File: src/rtl/issue_scoreboard.sv
// Issue control between decode and execute: per-register pending-write scoreboard,
// in-flight writer count, RAW/WAW stall generation and a drain handshake.
//
// state    | meaning
// ---------+---------------------------------------------------------------
// ST_RUN   | normal issue
// ST_DRAIN | issue blocked, waiting for the in-flight writers to retire
// ST_DONE  | pipeline empty; drained_o pulses on entry, held while drain_i is high
module issue_scoreboard #(
  parameter int LEN_REGNO    = 4,
  parameter int MAX_INFLIGHT = 3,
  parameter int LEN_CNT      = 3
) (
  input  logic                      clk,
  input  logic                      rst,
  input  logic                      valid_i,
  output logic                      stall_o,
  input  logic                      uses_rd_i,
  input  logic                      uses_rs_i,
  input  logic                      writes_rd_i,
  input  logic [LEN_REGNO-1:0]      rd_regno_i,
  input  logic [LEN_REGNO-1:0]      rs_regno_i,
  output logic                      issue_o,
  input  logic                      stall_i,
  input  logic                      wb_i,
  input  logic [LEN_REGNO-1:0]      wb_regno_i,
  input  logic                      flush_i,
  input  logic                      drain_i,
  output logic                      drained_o,
  output logic [(1<<LEN_REGNO)-1:0] busy_o,
  output logic [LEN_CNT-1:0]        inflight_o,
  output logic                      err_o
);

  localparam int NREG = 1 << LEN_REGNO;

  typedef enum logic [1:0] {
    ST_RUN   = 2'd0,
    ST_DRAIN = 2'd1,
    ST_DONE  = 2'd2
  } state_t;

  state_t            state_q, state_d;
  logic [NREG-1:0]   busy_q, busy_d;
  logic [LEN_CNT-1:0] inflight_q, inflight_d;
  logic              drained_q;
  logic              err_q;

  logic hazard;
  logic hazard_eff;
  logic set_rd;
  logic wb_hit;
  logic wb_bad;

  always_comb begin
    hazard = (uses_rs_i & busy_q[rs_regno_i])
           | ((uses_rd_i | writes_rd_i) & busy_q[rd_regno_i])
           | (writes_rd_i & (inflight_q == LEN_CNT'(MAX_INFLIGHT)))
           | (state_q != ST_RUN);
  end

  // While reset is held the registered state may be stale, so it cannot stall.
  assign hazard_eff = rst & hazard;
  assign issue_o    = valid_i & ~hazard_eff & ~stall_i & ~flush_i;
  assign stall_o    = stall_i | (valid_i & hazard_eff);

  assign set_rd = issue_o & writes_rd_i;
  assign wb_hit = wb_i & busy_q[wb_regno_i];
  assign wb_bad = wb_i & ~busy_q[wb_regno_i];

  // Clear first, then set: a new writer to the retiring register stays pending.
  always_comb begin
    busy_d = busy_q;
    if (wb_hit) busy_d[wb_regno_i] = 1'b0;
    if (set_rd) busy_d[rd_regno_i] = 1'b1;
  end

  always_comb begin
    inflight_d = inflight_q;
    case ({set_rd, wb_hit})
      2'b10:   inflight_d = inflight_q + LEN_CNT'(1);
      2'b01:   inflight_d = inflight_q - LEN_CNT'(1);
      default: inflight_d = inflight_q;
    endcase
  end

  always_comb begin
    state_d = state_q;
    case (state_q)
      ST_RUN:   if (drain_i) state_d = ST_DRAIN;
      ST_DRAIN: if ((inflight_q == '0) || ((inflight_q == LEN_CNT'(1)) && wb_hit))
                  state_d = ST_DONE;
      ST_DONE:  if (!drain_i) state_d = ST_RUN;
      default:  state_d = ST_RUN;
    endcase
  end

  always_ff @(posedge clk) begin
    if (!rst) begin
      state_q    <= ST_RUN;
      busy_q     <= '0;
      inflight_q <= '0;
      drained_q  <= 1'b0;
      err_q      <= 1'b0;
    end else begin
      err_q <= err_q | wb_bad;
      if (flush_i) begin
        state_q    <= ST_RUN;
        busy_q     <= '0;
        inflight_q <= '0;
        drained_q  <= 1'b0;
      end else begin
        state_q    <= state_d;
        busy_q     <= busy_d;
        inflight_q <= inflight_d;
        drained_q  <= (state_d == ST_DONE) && (state_q != ST_DONE);
      end
    end
  end

  assign busy_o     = busy_q;
  assign inflight_o = inflight_q;
  assign drained_o  = drained_q;
  assign err_o      = err_q;

endmodule

File: config.mk
export PLATFORM = asap7
export DESIGN_NAME = issue_scoreboard
export DESIGN_NICKNAME = d
export VERILOG_FILES = /design/src/rtl/issue_scoreboard.sv
export SDC_FILE = /design/constraint.sdc
export NUM_CORES = 1
export LEC_CHECK = 0
export BUFFER_PORTS_ARGS = -buffer_cell BUFx2_ASAP7_75t_R
export CELL_PAD_IN_SITES_DETAIL_PLACEMENT = 1
export CELL_PAD_IN_SITES_GLOBAL_PLACEMENT = 1
export CORE_MARGIN = 1
export CORE_UTILIZATION = 45
export CORNER = TC
export CTS_CLUSTER_SIZE = 28
export DETAILED_ROUTE_END_ITERATION = 7
export PLACE_DENSITY_LB_ADDON = 0.1
export SKIP_LAST_GASP = 1
export SYNTH_ARGS = -nofsm -noshare
export SYNTH_HDL_FRONTEND = slang
export SYNTH_SLANG_ARGS = --single-unit
export TNS_END_PERCENT = 10
File: constraint.sdc
# times in ps, capacitances in fF
create_clock -name clk -period 560 [get_ports clk]
set_input_delay 112 -clock clk [delete_from_list [all_inputs] [get_ports clk]]
set_output_delay 112 -clock clk [all_outputs]
set_load 2 [all_outputs]
==> impl_metrics.env, run 1 <==
export IMPL_globalplace_congestion=0.531
export IMPL_first_global_vias=2367
export IMPL_post_cts_setup_buffer_count=0
export IMPL_drive_above_1_share_pct=32.3
export IMPL_largest_net_degree_at_the_start_of_global_routing=24
export IMPL_htreeDepth=1
export IMPL_first_pass_iters=4
export IMPL_cp_max_fo=23
export IMPL_most_instantiated_library_cell_after_synthesis="INVx1_ASAP7_75t_R"
export IMPL_post_synthesis_instance_total=260
export IMPL_clock_sink_count=23
export IMPL_critical_path_endpoint_type="output port"
export IMPL_layout_core_utilization_pct=52.4
export IMPL_final_nets=320
export IMPL_cts_buffers_inserted=3
export IMPL_synthArstFlopShare_pct=0
export IMPL_floorplan_core_area_um2=61.7
export IMPL_kind_of_start_point_of_the_critical_path="input port"
export IMPL_fp_dieW_um=9.91
export IMPL_n_fill_cell=512
export IMPL_synthTopCellsByArea="DFFHQNx1_ASAP7_75t_R (24%), AO21x1_ASAP7_75t_R (9.3%), NAND2x1_ASAP7_75t_R (8.7%)"
export IMPL_worstSkewPairLatency_ps=50
export IMPL_synth_cell_types=31
export IMPL_static_leakage_power_uw=0.0272
export IMPL_seq_area_frac_synth_pct=23.8
export IMPL_timing_max_slew_rel_slack_pct=31.2
export IMPL_final_period_minus_worst_setup_slack_ps=501
export IMPL_die_area_um2=98.3
export IMPL_cts_root_to_sink_buffers=2
export IMPL_grt_ovfl_total=0
export IMPL_cap_violations=0
export IMPL_cts_tree="done"
export IMPL_initial_core_util_pct=45.7
export IMPL_syn_nets=282
export IMPL_worst_slew_pin_slew_ps=220
export IMPL_maximum_vdd_ir_drop_uv=916
export IMPL_routed_via_count=2542
export IMPL_floorplan_rows=29
export IMPL_insertedDiodeCount=0
export IMPL_detailedPlacementHpwl_um=579
export IMPL_hold_viol=0
export IMPL_wl_um=732
export IMPL_syn_cell_area_um2=28.2
export IMPL_synth_area_leader_cell="DFFHQNx1_ASAP7_75t_R"
export IMPL_slew_viol_final=0
export IMPL_wl_per_cell_um=2.06
export IMPL_clkSlewWorstSetupHoldPaths_ps=40
export IMPL_die_height_um=9.91
export IMPL_ys_dominant_reg_cell="DFFHQNx1_ASAP7_75t_R"
export IMPL_final_critical_path_setup_slack_ps=58.7
export IMPL_placement_io_buffers=44
export IMPL_synth_area_per_cell_um2=0.108
export IMPL_first_iter_violations=61
export IMPL_clock_skew_ps=4.68
export IMPL_synth_commonest_cells="INVx1_ASAP7_75t_R (38), AO21x1_ASAP7_75t_R (30), NAND2x1_ASAP7_75t_R (28)"
export IMPL_area_growth_from_synthesis_to_final_layout_pct=14.7
export IMPL_drc=0
export IMPL_synth_ff_latch_count=23
export IMPL_cp_required_ps=448
export IMPL_rsz_0062_raised_after_global_routing="false"
export IMPL_final_setup_viol_count=0
export IMPL_hold_buffers=0
export IMPL_post_cts_resized=0
export IMPL_boundaryPins=45
export IMPL_worstSetupPathType="input port to output port"
export IMPL_finalSetupTns_ps=0
export IMPL_place_worst_setup_slack_ps=60.4
export IMPL_first_pass_grt_wire_length_um=1140
export IMPL_yosys_warnings=1
export IMPL_status="finished, final reports clean"
export IMPL_final_antenna_net_count=0
export IMPL_root_buffer="BUFx2_ASAP7_75t_R"
export IMPL_fmax_mhz=2000
export IMPL_worstPathArrival_ps=389
export IMPL_power_density_cell_area_mw_per_mm2=3200
export IMPL_post_route_period_util_pct=89.5
export IMPL_globalRouteTotalUtil_pct=9.16
export IMPL_min_path_type="flip-flop to flip-flop"
export IMPL_routed_via_density=7.16
export IMPL_synth_top_area_share_pct=23.8
==> per-stage QoR <==
stage                     hold slack (ps)  std cells  area, um^2  total power, uW
final                                65.6        355        32.3              103
after floorplan                      64.5        260        28.2             77.0
after global placement               66.6        351        32.0             82.6
after detailed placement             68.3        351        32.0             82.8
after global routing                 68.9        355        32.3              106
after CTS                            66.6        355        32.3              104
==> state kept, by name, summed over array words and instances (netlist names) <==
register	cells
state_q	2
busy_o	16
err_o	1
inflight_o	3
drained_o	1
==> placed cells by master, fill, tap and decap left out, types with 3 or more instances in the layout <==
master	netlist	routed
AND3x1_ASAP7_75t_R	12	12
INVx1_ASAP7_75t_R	38	38
OR4x1_ASAP7_75t_R	12	12
OA21x2_ASAP7_75t_R	4	4
OAI21x1_ASAP7_75t_R	4	4
AND4x1_ASAP7_75t_R	3	3
OA211x2_ASAP7_75t_R	14	14
AOI21x1_ASAP7_75t_R	19	19
BUFx2_ASAP7_75t_R	6	48
DFFHQNx1_ASAP7_75t_R	23	23
OR3x1_ASAP7_75t_R	14	14
NOR2x1_ASAP7_75t_R	7	7
OR2x2_ASAP7_75t_R	4	4
NAND2x1_ASAP7_75t_R	28	28
AND2x2_ASAP7_75t_R	21	21
AO21x1_ASAP7_75t_R	30	30
==> power by group <==
part           switching (uW)  internal [uW]
combinational            17.5           13.2
clock                    15.3           7.32
sequential              0.873           49.2
total                    33.7           69.7
==> final timing paths <==
check / slack, ps / from / cells after the start / to
setup / recovery: 59 / rd_regno_i[0] / 9 / issue_o
hold / removal: 66 / err_o / 2 / err_o
setup reg to reg: 188 / busy_o[9] / 8 / busy_o[0]
hold reg to reg: 66 / err_o / 2 / err_o
==> layer usage <==
metal  track usage [%]  vias up  wire length [um]
M2                21.8     1403               314
M7                   0        -                 0
M4                1.57       33                51
M3                18.0      127               334
M1                   -      979                 -
M5                3.11        0                31
M6                   0        0                 0
==> final cells by class <==
cell class	count	area (um^2)	area share (%)
sequential	23	6.71	20.7
inverter	39	1.74	5.37
tap	58	1.69	5.23
multi-input combinational	187	18.7	57.8
clock buffer	4	0.292	0.902
timing repair buffer	44	3.21	9.92
==> kinds of logic after synthesis <==
group / after synthesis / share of synthesized area, %
AOI/OAI and AO/OA: 82 / 32.2
xor gates and xnor gates: 1 / 0.569
buffers and inverters: 50 / 9.88
DFF: 23 / 23.8
and+or+nand+nor: 104 / 33.5
==> critical path: stages <==
cell,delay (ps)
BUFx2_ASAP7_75t_R,51
NAND2x1_ASAP7_75t_R,15
OA211x2_ASAP7_75t_R,38
AO21x1_ASAP7_75t_R,27
AO22x1_ASAP7_75t_R,27
OR4x1_ASAP7_75t_R,52
NAND2x1_ASAP7_75t_R,23
AND2x2_ASAP7_75t_R,22
BUFx2_ASAP7_75t_R,20
Power figures use the tool's default switching activity.
==> run 2, diff against run 1 <==
--- a/config.mk
+++ b/config.mk
@@ -13,7 +13,7 @@
 export CORNER = TC
 export CTS_CLUSTER_SIZE = 28
 export DETAILED_ROUTE_END_ITERATION = 7
-export PLACE_DENSITY_LB_ADDON = 0.1
+export PLACE_DENSITY = 0.95
 export SKIP_LAST_GASP = 1
 export SYNTH_ARGS = -nofsm -noshare
 export SYNTH_HDL_FRONTEND = slang
==> run 2 against run 1 <==
Design area is the same. Setup slack got worse by 1.5 ps. Sequential power hardly changed. Fmax fell by 0.30%. Worst hold slack gained 0.13 ps. Final cell count unchanged. Largest power group unchanged. Highest routed layer unchanged.
==> impl_metrics.env, run 2 (synthesized netlist as in run 1, its figures left out) <==
export IMPL_die_area_um2=98.3
export IMPL_kind_of_start_point_of_the_critical_path="input port"
export IMPL_routed_wl_m4_um=54
export IMPL_slew_viol_final=0
export IMPL_globalRouteTotalUtil_pct=8.60
export IMPL_floorplan_rows=29
export IMPL_critPathBufInv=2
export IMPL_globalplace_congestion=0.524
export IMPL_fp_dieW_um=9.91
export IMPL_cp_required_ps=448
export IMPL_worstPathArrival_ps=391
export IMPL_first_pass_iters=3
export IMPL_detailedPlacementHpwl_um=567
export IMPL_worstSkewPairLatency_ps=49
export IMPL_insertedDiodeCount=0
export IMPL_drc=0
export IMPL_die_height_um=9.91
export IMPL_status="finished, final reports clean"
export IMPL_crit_slowest_cell="OR4x1_ASAP7_75t_R"
export IMPL_most_frequent_standard_cell_in_the_layout_excluding_fill_and_tap_cells="BUFx2_ASAP7_75t_R"
export IMPL_timing_reg2reg_setup_slack_ps=193
export IMPL_routed_via_count=2461
export IMPL_wl_per_cell_um=1.93
export IMPL_final_setup_viol_count=0
export IMPL_largest_net_degree_at_the_start_of_global_routing=24
export IMPL_first_pass_grt_wire_length_um=1090
export IMPL_floorplan_core_area_um2=61.7
export IMPL_m2_length_um=233
export IMPL_maximum_vdd_ir_drop_uv=963
export IMPL_finalSetupTns_ps=0
export IMPL_grt_ovfl_total=0
export IMPL_post_cts_resized=0
export IMPL_drive_above_1_share_pct=32.3
export IMPL_static_leakage_power_uw=0.0272
export IMPL_cts_buffers_inserted=3
export IMPL_cap_violations=0
export IMPL_wl_um=686
export IMPL_worst_slew_pin_slew_ps=222
export IMPL_clock_sink_count=23
export IMPL_first_iter_violations=38
export IMPL_boundaryPins=45
export IMPL_final_antenna_net_count=0
export IMPL_crit_chain="BUFx2 -> NAND2x1 -> OA211x2 -> AO21x1 -> AO22x1 -> OR4x1 -> NAND2x1 -> AND2x2 -> BUFx2"
export IMPL_hold_buffers=0
export IMPL_htreeDepth=1
export IMPL_routed_via_density=6.93
export IMPL_largest_reg_flops=16
export IMPL_worstSetupPathType="input port to output port"
export IMPL_cts_root_to_sink_buffers=2
export IMPL_power_density_cell_area_mw_per_mm2=3180
export IMPL_post_route_period_util_pct=89.8
export IMPL_min_path_type="flip-flop to flip-flop"
export IMPL_mostFrequentLayoutCells="BUFx2_ASAP7_75t_R (48), INVx1_ASAP7_75t_R (38), AO21x1_ASAP7_75t_R (30)"
export IMPL_root_buffer="BUFx2_ASAP7_75t_R"
export IMPL_critical_path_endpoint_type="output port"
export IMPL_initial_core_util_pct=45.7
export IMPL_timing_max_slew_rel_slack_pct=30.6
export IMPL_post_cts_setup_buffer_count=0
export IMPL_first_global_vias=2358
export IMPL_final_critical_path_setup_slack_ps=57.2
export IMPL_fmax_mhz=1990
export IMPL_clock_skew_ps=4.32
export IMPL_place_worst_setup_slack_ps=60.3
export IMPL_wl_m3_um=363
export IMPL_worst_hold_slack_after_final_layout_ps=65.7
export IMPL_hold_viol=0
export IMPL_final_nets=320
export IMPL_multi_input_comb_area_um2=18.7
export IMPL_placement_io_buffers=44
export IMPL_cts_tree="done"
export IMPL_cp_max_fo=23
export IMPL_path_delay_family="simple AND/OR/NAND/NOR gates"
export IMPL_n_fill_cell=495
export IMPL_rsz_0062_raised_after_global_routing="false"
export IMPL_sequential_cell_area_um2=6.71
export IMPL_final_period_minus_worst_setup_slack_ps=503
export IMPL_max_stage_delay_ps=51
export IMPL_clkSlewWorstSetupHoldPaths_ps=40
export IMPL_area_growth_from_synthesis_to_final_layout_pct=14.7
-- run 2: cell counts in the layout (fill, tap and decap cells not counted) --
No cell type changed its count.
-- run 2: worst reg2reg max path: stages, from the launching register on --
cell and delay, ps:
DFFHQNx1_ASAP7_75t_R 73, NAND2x1_ASAP7_75t_R 13, OA211x2_ASAP7_75t_R 38, AO21x1_ASAP7_75t_R 26
AO22x1_ASAP7_75t_R 29, OR4x1_ASAP7_75t_R 52, AO21x2_ASAP7_75t_R 50, OR5x1_ASAP7_75t_R 59
AOI21x1_ASAP7_75t_R 14
-- run 2: per-layer routing --
metal | part of all wire, % | GRT usage (%) | vias up
M1 | - | - | 979
M2 | 34 | 17.4 | 1318
M3 | 53 | 18.7 | 130
M4 | 7.9 | 2.44 | 34
M5 | 5.0 | 2.98 | 0
M6 | 0 | 0 | 0
M7 | 0 | 0 | -
-- run 2: layout make-up --
class                      count  area share [%]
inverter                      39            5.37
tap                           58            5.23
clock buffer                   4           0.902
sequential                    23            20.7
timing repair buffer          44            9.92
multi-input combinational    187            57.8
-- run 2: per-stage QoR --
stage / util [%] / std cells / instance area (um^2) / total power [uW]
6_report: 52.4 / 355 / 32.3 / 103
5_1_grt: 52.4 / 355 / 32.3 / 106
4_1_cts: 52.4 / 355 / 32.3 / 103
3_5_place_dp: 51.9 / 351 / 32.0 / 82.7
3_3_place_gp: 51.9 / 351 / 32.0 / 82.2
2_1_floorplan: - / 260 / 28.2 / 77.0
-- run 2: power by group --
group	switching, uW	internal (uW)
clock	14.9	7.31
sequential	0.878	49.2
combinational	17.3	13.2
-- run 2: final timing paths --
kind | startpoint | to | cells after the start
max | rd_regno_i[0] | issue_o | 9
min | err_o | err_o | 2
max reg2reg | busy_o[13] | busy_o[0] | 8
min reg2reg | err_o | err_o | 2
==> run 3, diff against run 2 <==
--- a/config.mk
+++ b/config.mk
@@ -5,11 +5,12 @@
 export SDC_FILE = /design/constraint.sdc
 export NUM_CORES = 1
 export LEC_CHECK = 0
+export ABC_AREA = 1
 export BUFFER_PORTS_ARGS = -buffer_cell BUFx2_ASAP7_75t_R
 export CELL_PAD_IN_SITES_DETAIL_PLACEMENT = 1
 export CELL_PAD_IN_SITES_GLOBAL_PLACEMENT = 1
 export CORE_MARGIN = 1
-export CORE_UTILIZATION = 45
+export CORE_UTILIZATION = 48
 export CORNER = TC
 export CTS_CLUSTER_SIZE = 28
 export DETAILED_ROUTE_END_ITERATION = 7
==> run 3 against run 2 <==
Setup slack improved by 4.3 ps. Final cell count rose by 23%. Combinational power rose by 15%. Design area rose by 28%. Critical path type unchanged. Critical endpoint is now stall_o. Highest routed layer unchanged.
==> impl_metrics.env, run 3 <==
export IMPL_status="finished, final reports clean"
export IMPL_fp_dieW_um=10.8
export IMPL_cap_violations=0
export IMPL_syn_cell_area_um2=36.9
export IMPL_initial_core_util_pct=49.2
export IMPL_boundaryPins=45
export IMPL_kind_of_start_point_of_the_critical_path="input port"
export IMPL_placement_io_buffers=44
export IMPL_grt_ovfl_total=0
export IMPL_final_setup_viol_count=0
export IMPL_floorplan_core_area_um2=75.1
export IMPL_cts_buffers_inserted=3
export IMPL_worstSetupPathType="input port to output port"
export IMPL_first_global_vias=2751
export IMPL_routed_via_count=2794
export IMPL_synth_top_area_share_pct=18.2
export IMPL_synth_area_leader_cell="DFFHQNx1_ASAP7_75t_R"
export IMPL_detailedPlacementHpwl_um=712
export IMPL_largest_net_degree_at_the_start_of_global_routing=19
export IMPL_post_cts_resized=0
export IMPL_first_pass_grt_wire_length_um=1310
export IMPL_area_growth_from_synthesis_to_final_layout_pct=12.1
export IMPL_static_leakage_power_uw=0.0357
export IMPL_root_buffer="BUFx2_ASAP7_75t_R"
export IMPL_worstPathArrival_ps=386
export IMPL_wl_per_cell_um=1.90
export IMPL_final_critical_path_setup_slack_ps=61.5
export IMPL_hold_buffers=0
export IMPL_largest_reg_flops=16
export IMPL_synth_cell_types=32
export IMPL_maximum_vdd_ir_drop_uv=767
export IMPL_post_synthesis_instance_total=330
export IMPL_routed_via_density=6.39
export IMPL_ys_dominant_reg_cell="DFFHQNx1_ASAP7_75t_R"
export IMPL_multi_input_comb_area_um2=25.4
export IMPL_clkSlewWorstSetupHoldPaths_ps=40
export IMPL_mostFrequentLayoutCells="BUFx2_ASAP7_75t_R (48), INVx1_ASAP7_75t_R (41), AOI21x1_ASAP7_75t_R (40)"
export IMPL_cts_root_to_sink_buffers=2
export IMPL_insertedDiodeCount=0
export IMPL_post_cts_setup_buffer_count=0
export IMPL_final_period_minus_worst_setup_slack_ps=498
export IMPL_seq_area_frac_synth_pct=18.2
export IMPL_slew_viol_final=0
export IMPL_cp_max_fo=13
export IMPL_min_path_type="flip-flop to flip-flop"
export IMPL_final_cells=437
export IMPL_post_route_period_util_pct=89.0
export IMPL_synth_ff_latch_count=23
export IMPL_n_fill_cell=618
export IMPL_first_pass_iters=2
export IMPL_power_density_cell_area_mw_per_mm2=2590
export IMPL_worstSkewPairLatency_ps=50
export IMPL_clock_skew_ps=4.51
export IMPL_hold_viol=0
export IMPL_synth_commonest_cells="INVx1_ASAP7_75t_R (41), AOI21x1_ASAP7_75t_R (40), NOR2x1_ASAP7_75t_R (33)"
export IMPL_synthArstFlopShare_pct=0
export IMPL_yosys_warnings=1
export IMPL_place_worst_setup_slack_ps=63.1
export IMPL_final_nets=396
export IMPL_postLayoutCellArea_um2=41.4
export IMPL_syn_nets=352
export IMPL_htreeDepth=1
export IMPL_rsz_0062_raised_after_global_routing="false"
export IMPL_clock_sink_count=23
export IMPL_wl_um=829
export IMPL_sequential_cell_area_um2=6.71
export IMPL_cp_required_ps=448
export IMPL_globalplace_congestion=0.540
export IMPL_synth_area_per_cell_um2=0.112
export IMPL_critical_path_endpoint_type="output port"
export IMPL_postPlaceCellArea_um2=41.1
export IMPL_drive_above_1_share_pct=34.6
export IMPL_die_area_um2=116
export IMPL_drc=0
export IMPL_worst_hold_slack_after_final_layout_ps=55.0
export IMPL_timing_max_slew_rel_slack_pct=74.0
export IMPL_most_frequent_standard_cell_in_the_layout_excluding_fill_and_tap_cells="BUFx2_ASAP7_75t_R"
export IMPL_globalRouteTotalUtil_pct=9.06
export IMPL_finalSetupTns_ps=0
export IMPL_fmax_mhz=2010
export IMPL_die_height_um=10.8
export IMPL_dpl_cell_count=433
export IMPL_synthTopCellsByArea="DFFHQNx1_ASAP7_75t_R (18%), AOI21x1_ASAP7_75t_R (13%), NOR2x1_ASAP7_75t_R (7.8%)"
export IMPL_floorplan_rows=32
export IMPL_first_iter_violations=48
export IMPL_cts_tree="done"
export IMPL_final_antenna_net_count=0
export IMPL_most_instantiated_library_cell_after_synthesis="INVx1_ASAP7_75t_R"
export IMPL_worst_slew_pin_slew_ps=83.2
run 3: cell count changes after synthesis, moves of 5 or more:
cell                 before  now
AND2x2_ASAP7_75t_R       21   26
AND3x1_ASAP7_75t_R       12    6
AO21x1_ASAP7_75t_R       30   23
AOI21x1_ASAP7_75t_R      19   40
INVx2_ASAP7_75t_R         0   24
NAND3x1_ASAP7_75t_R       0   18
NOR2x1_ASAP7_75t_R        7   33
NOR2x2_ASAP7_75t_R        0   14
OA211x2_ASAP7_75t_R      14    0
OAI21x1_ASAP7_75t_R       4   23
OR3x1_ASAP7_75t_R        14    1
OR4x1_ASAP7_75t_R        12    0
run 3: path summary, 6_finish.rpt:
path / start / to / slack (ps) / depth (start not counted)
max: rd_regno_i[0] / stall_o / 62 / 13
max reg2reg: busy_o[8] / inflight_o[1] / 224 / 13
min reg2reg: err_o / err_o / 55 / 1
min: err_o / err_o / 55 / 1
run 3: area by class of cell:
cell class | instances | area share, %
inverters | 68 | 8.42
flip-flops and latches | 23 | 16.2
well taps | 64 | 4.51
clock buffers | 4 | 0.704
multi-input cells | 230 | 61.4
repair buffers | 48 | 8.73
run 3: per-stage QoR:
stage / power, uW / util, %
6_report: 107 / 55.1
5_1_grt: 110 / 55.1
4_1_cts: 107 / 55.1
3_5_place_dp: 87.1 / 54.7
3_3_place_gp: 86.3 / 54.7
2_1_floorplan: 80.1 / -
run 3: logic make-up (layout without fill, tap and decap cells):
logic type / count (synthesis) / in the layout / synth area share [%]
simple gates: 130 / 130 / 38.2
compound gates: 98 / 98 / 29.8
buf+inv: 77 / 120 / 12.9
flops: 23 / 23 / 18.2
xor+xnor: 2 / 2 / 0.869
run 3: report_power, final:
group          switching [uW]  internal [uW]
combinational            23.6           11.3
sequential              0.723           49.0
clock                    15.4           7.32
total                    39.7           67.7
run 3: per-layer routing:
metal  vias to the layer above  part of all wire, %  wire length [um]  track usage (%)
M5                           0                  3.3                27             2.50
M1                        1133                    -                 -                -
M3                         125                   51               420             19.8
M6                           0                    0                 0                0
M2                        1510                   39               322             19.9
M4                          26                  7.1                59             1.26
M7                           -                    0                 0                0
run 3: critical path: stages:
cell,delay [ps]
BUFx2_ASAP7_75t_R,46
BUFx3_ASAP7_75t_R,42
NOR2x2_ASAP7_75t_R,16
INVx2_ASAP7_75t_R,11
AOI21x1_ASAP7_75t_R,12
OAI21x1_ASAP7_75t_R,19
NAND2x1_ASAP7_75t_R,12
NOR2x1_ASAP7_75t_R,15
OAI21x1_ASAP7_75t_R,12
OAI21x1_ASAP7_75t_R,27
INVx1_ASAP7_75t_R,14
AO21x1_ASAP7_75t_R,23
BUFx2_ASAP7_75t_R,22
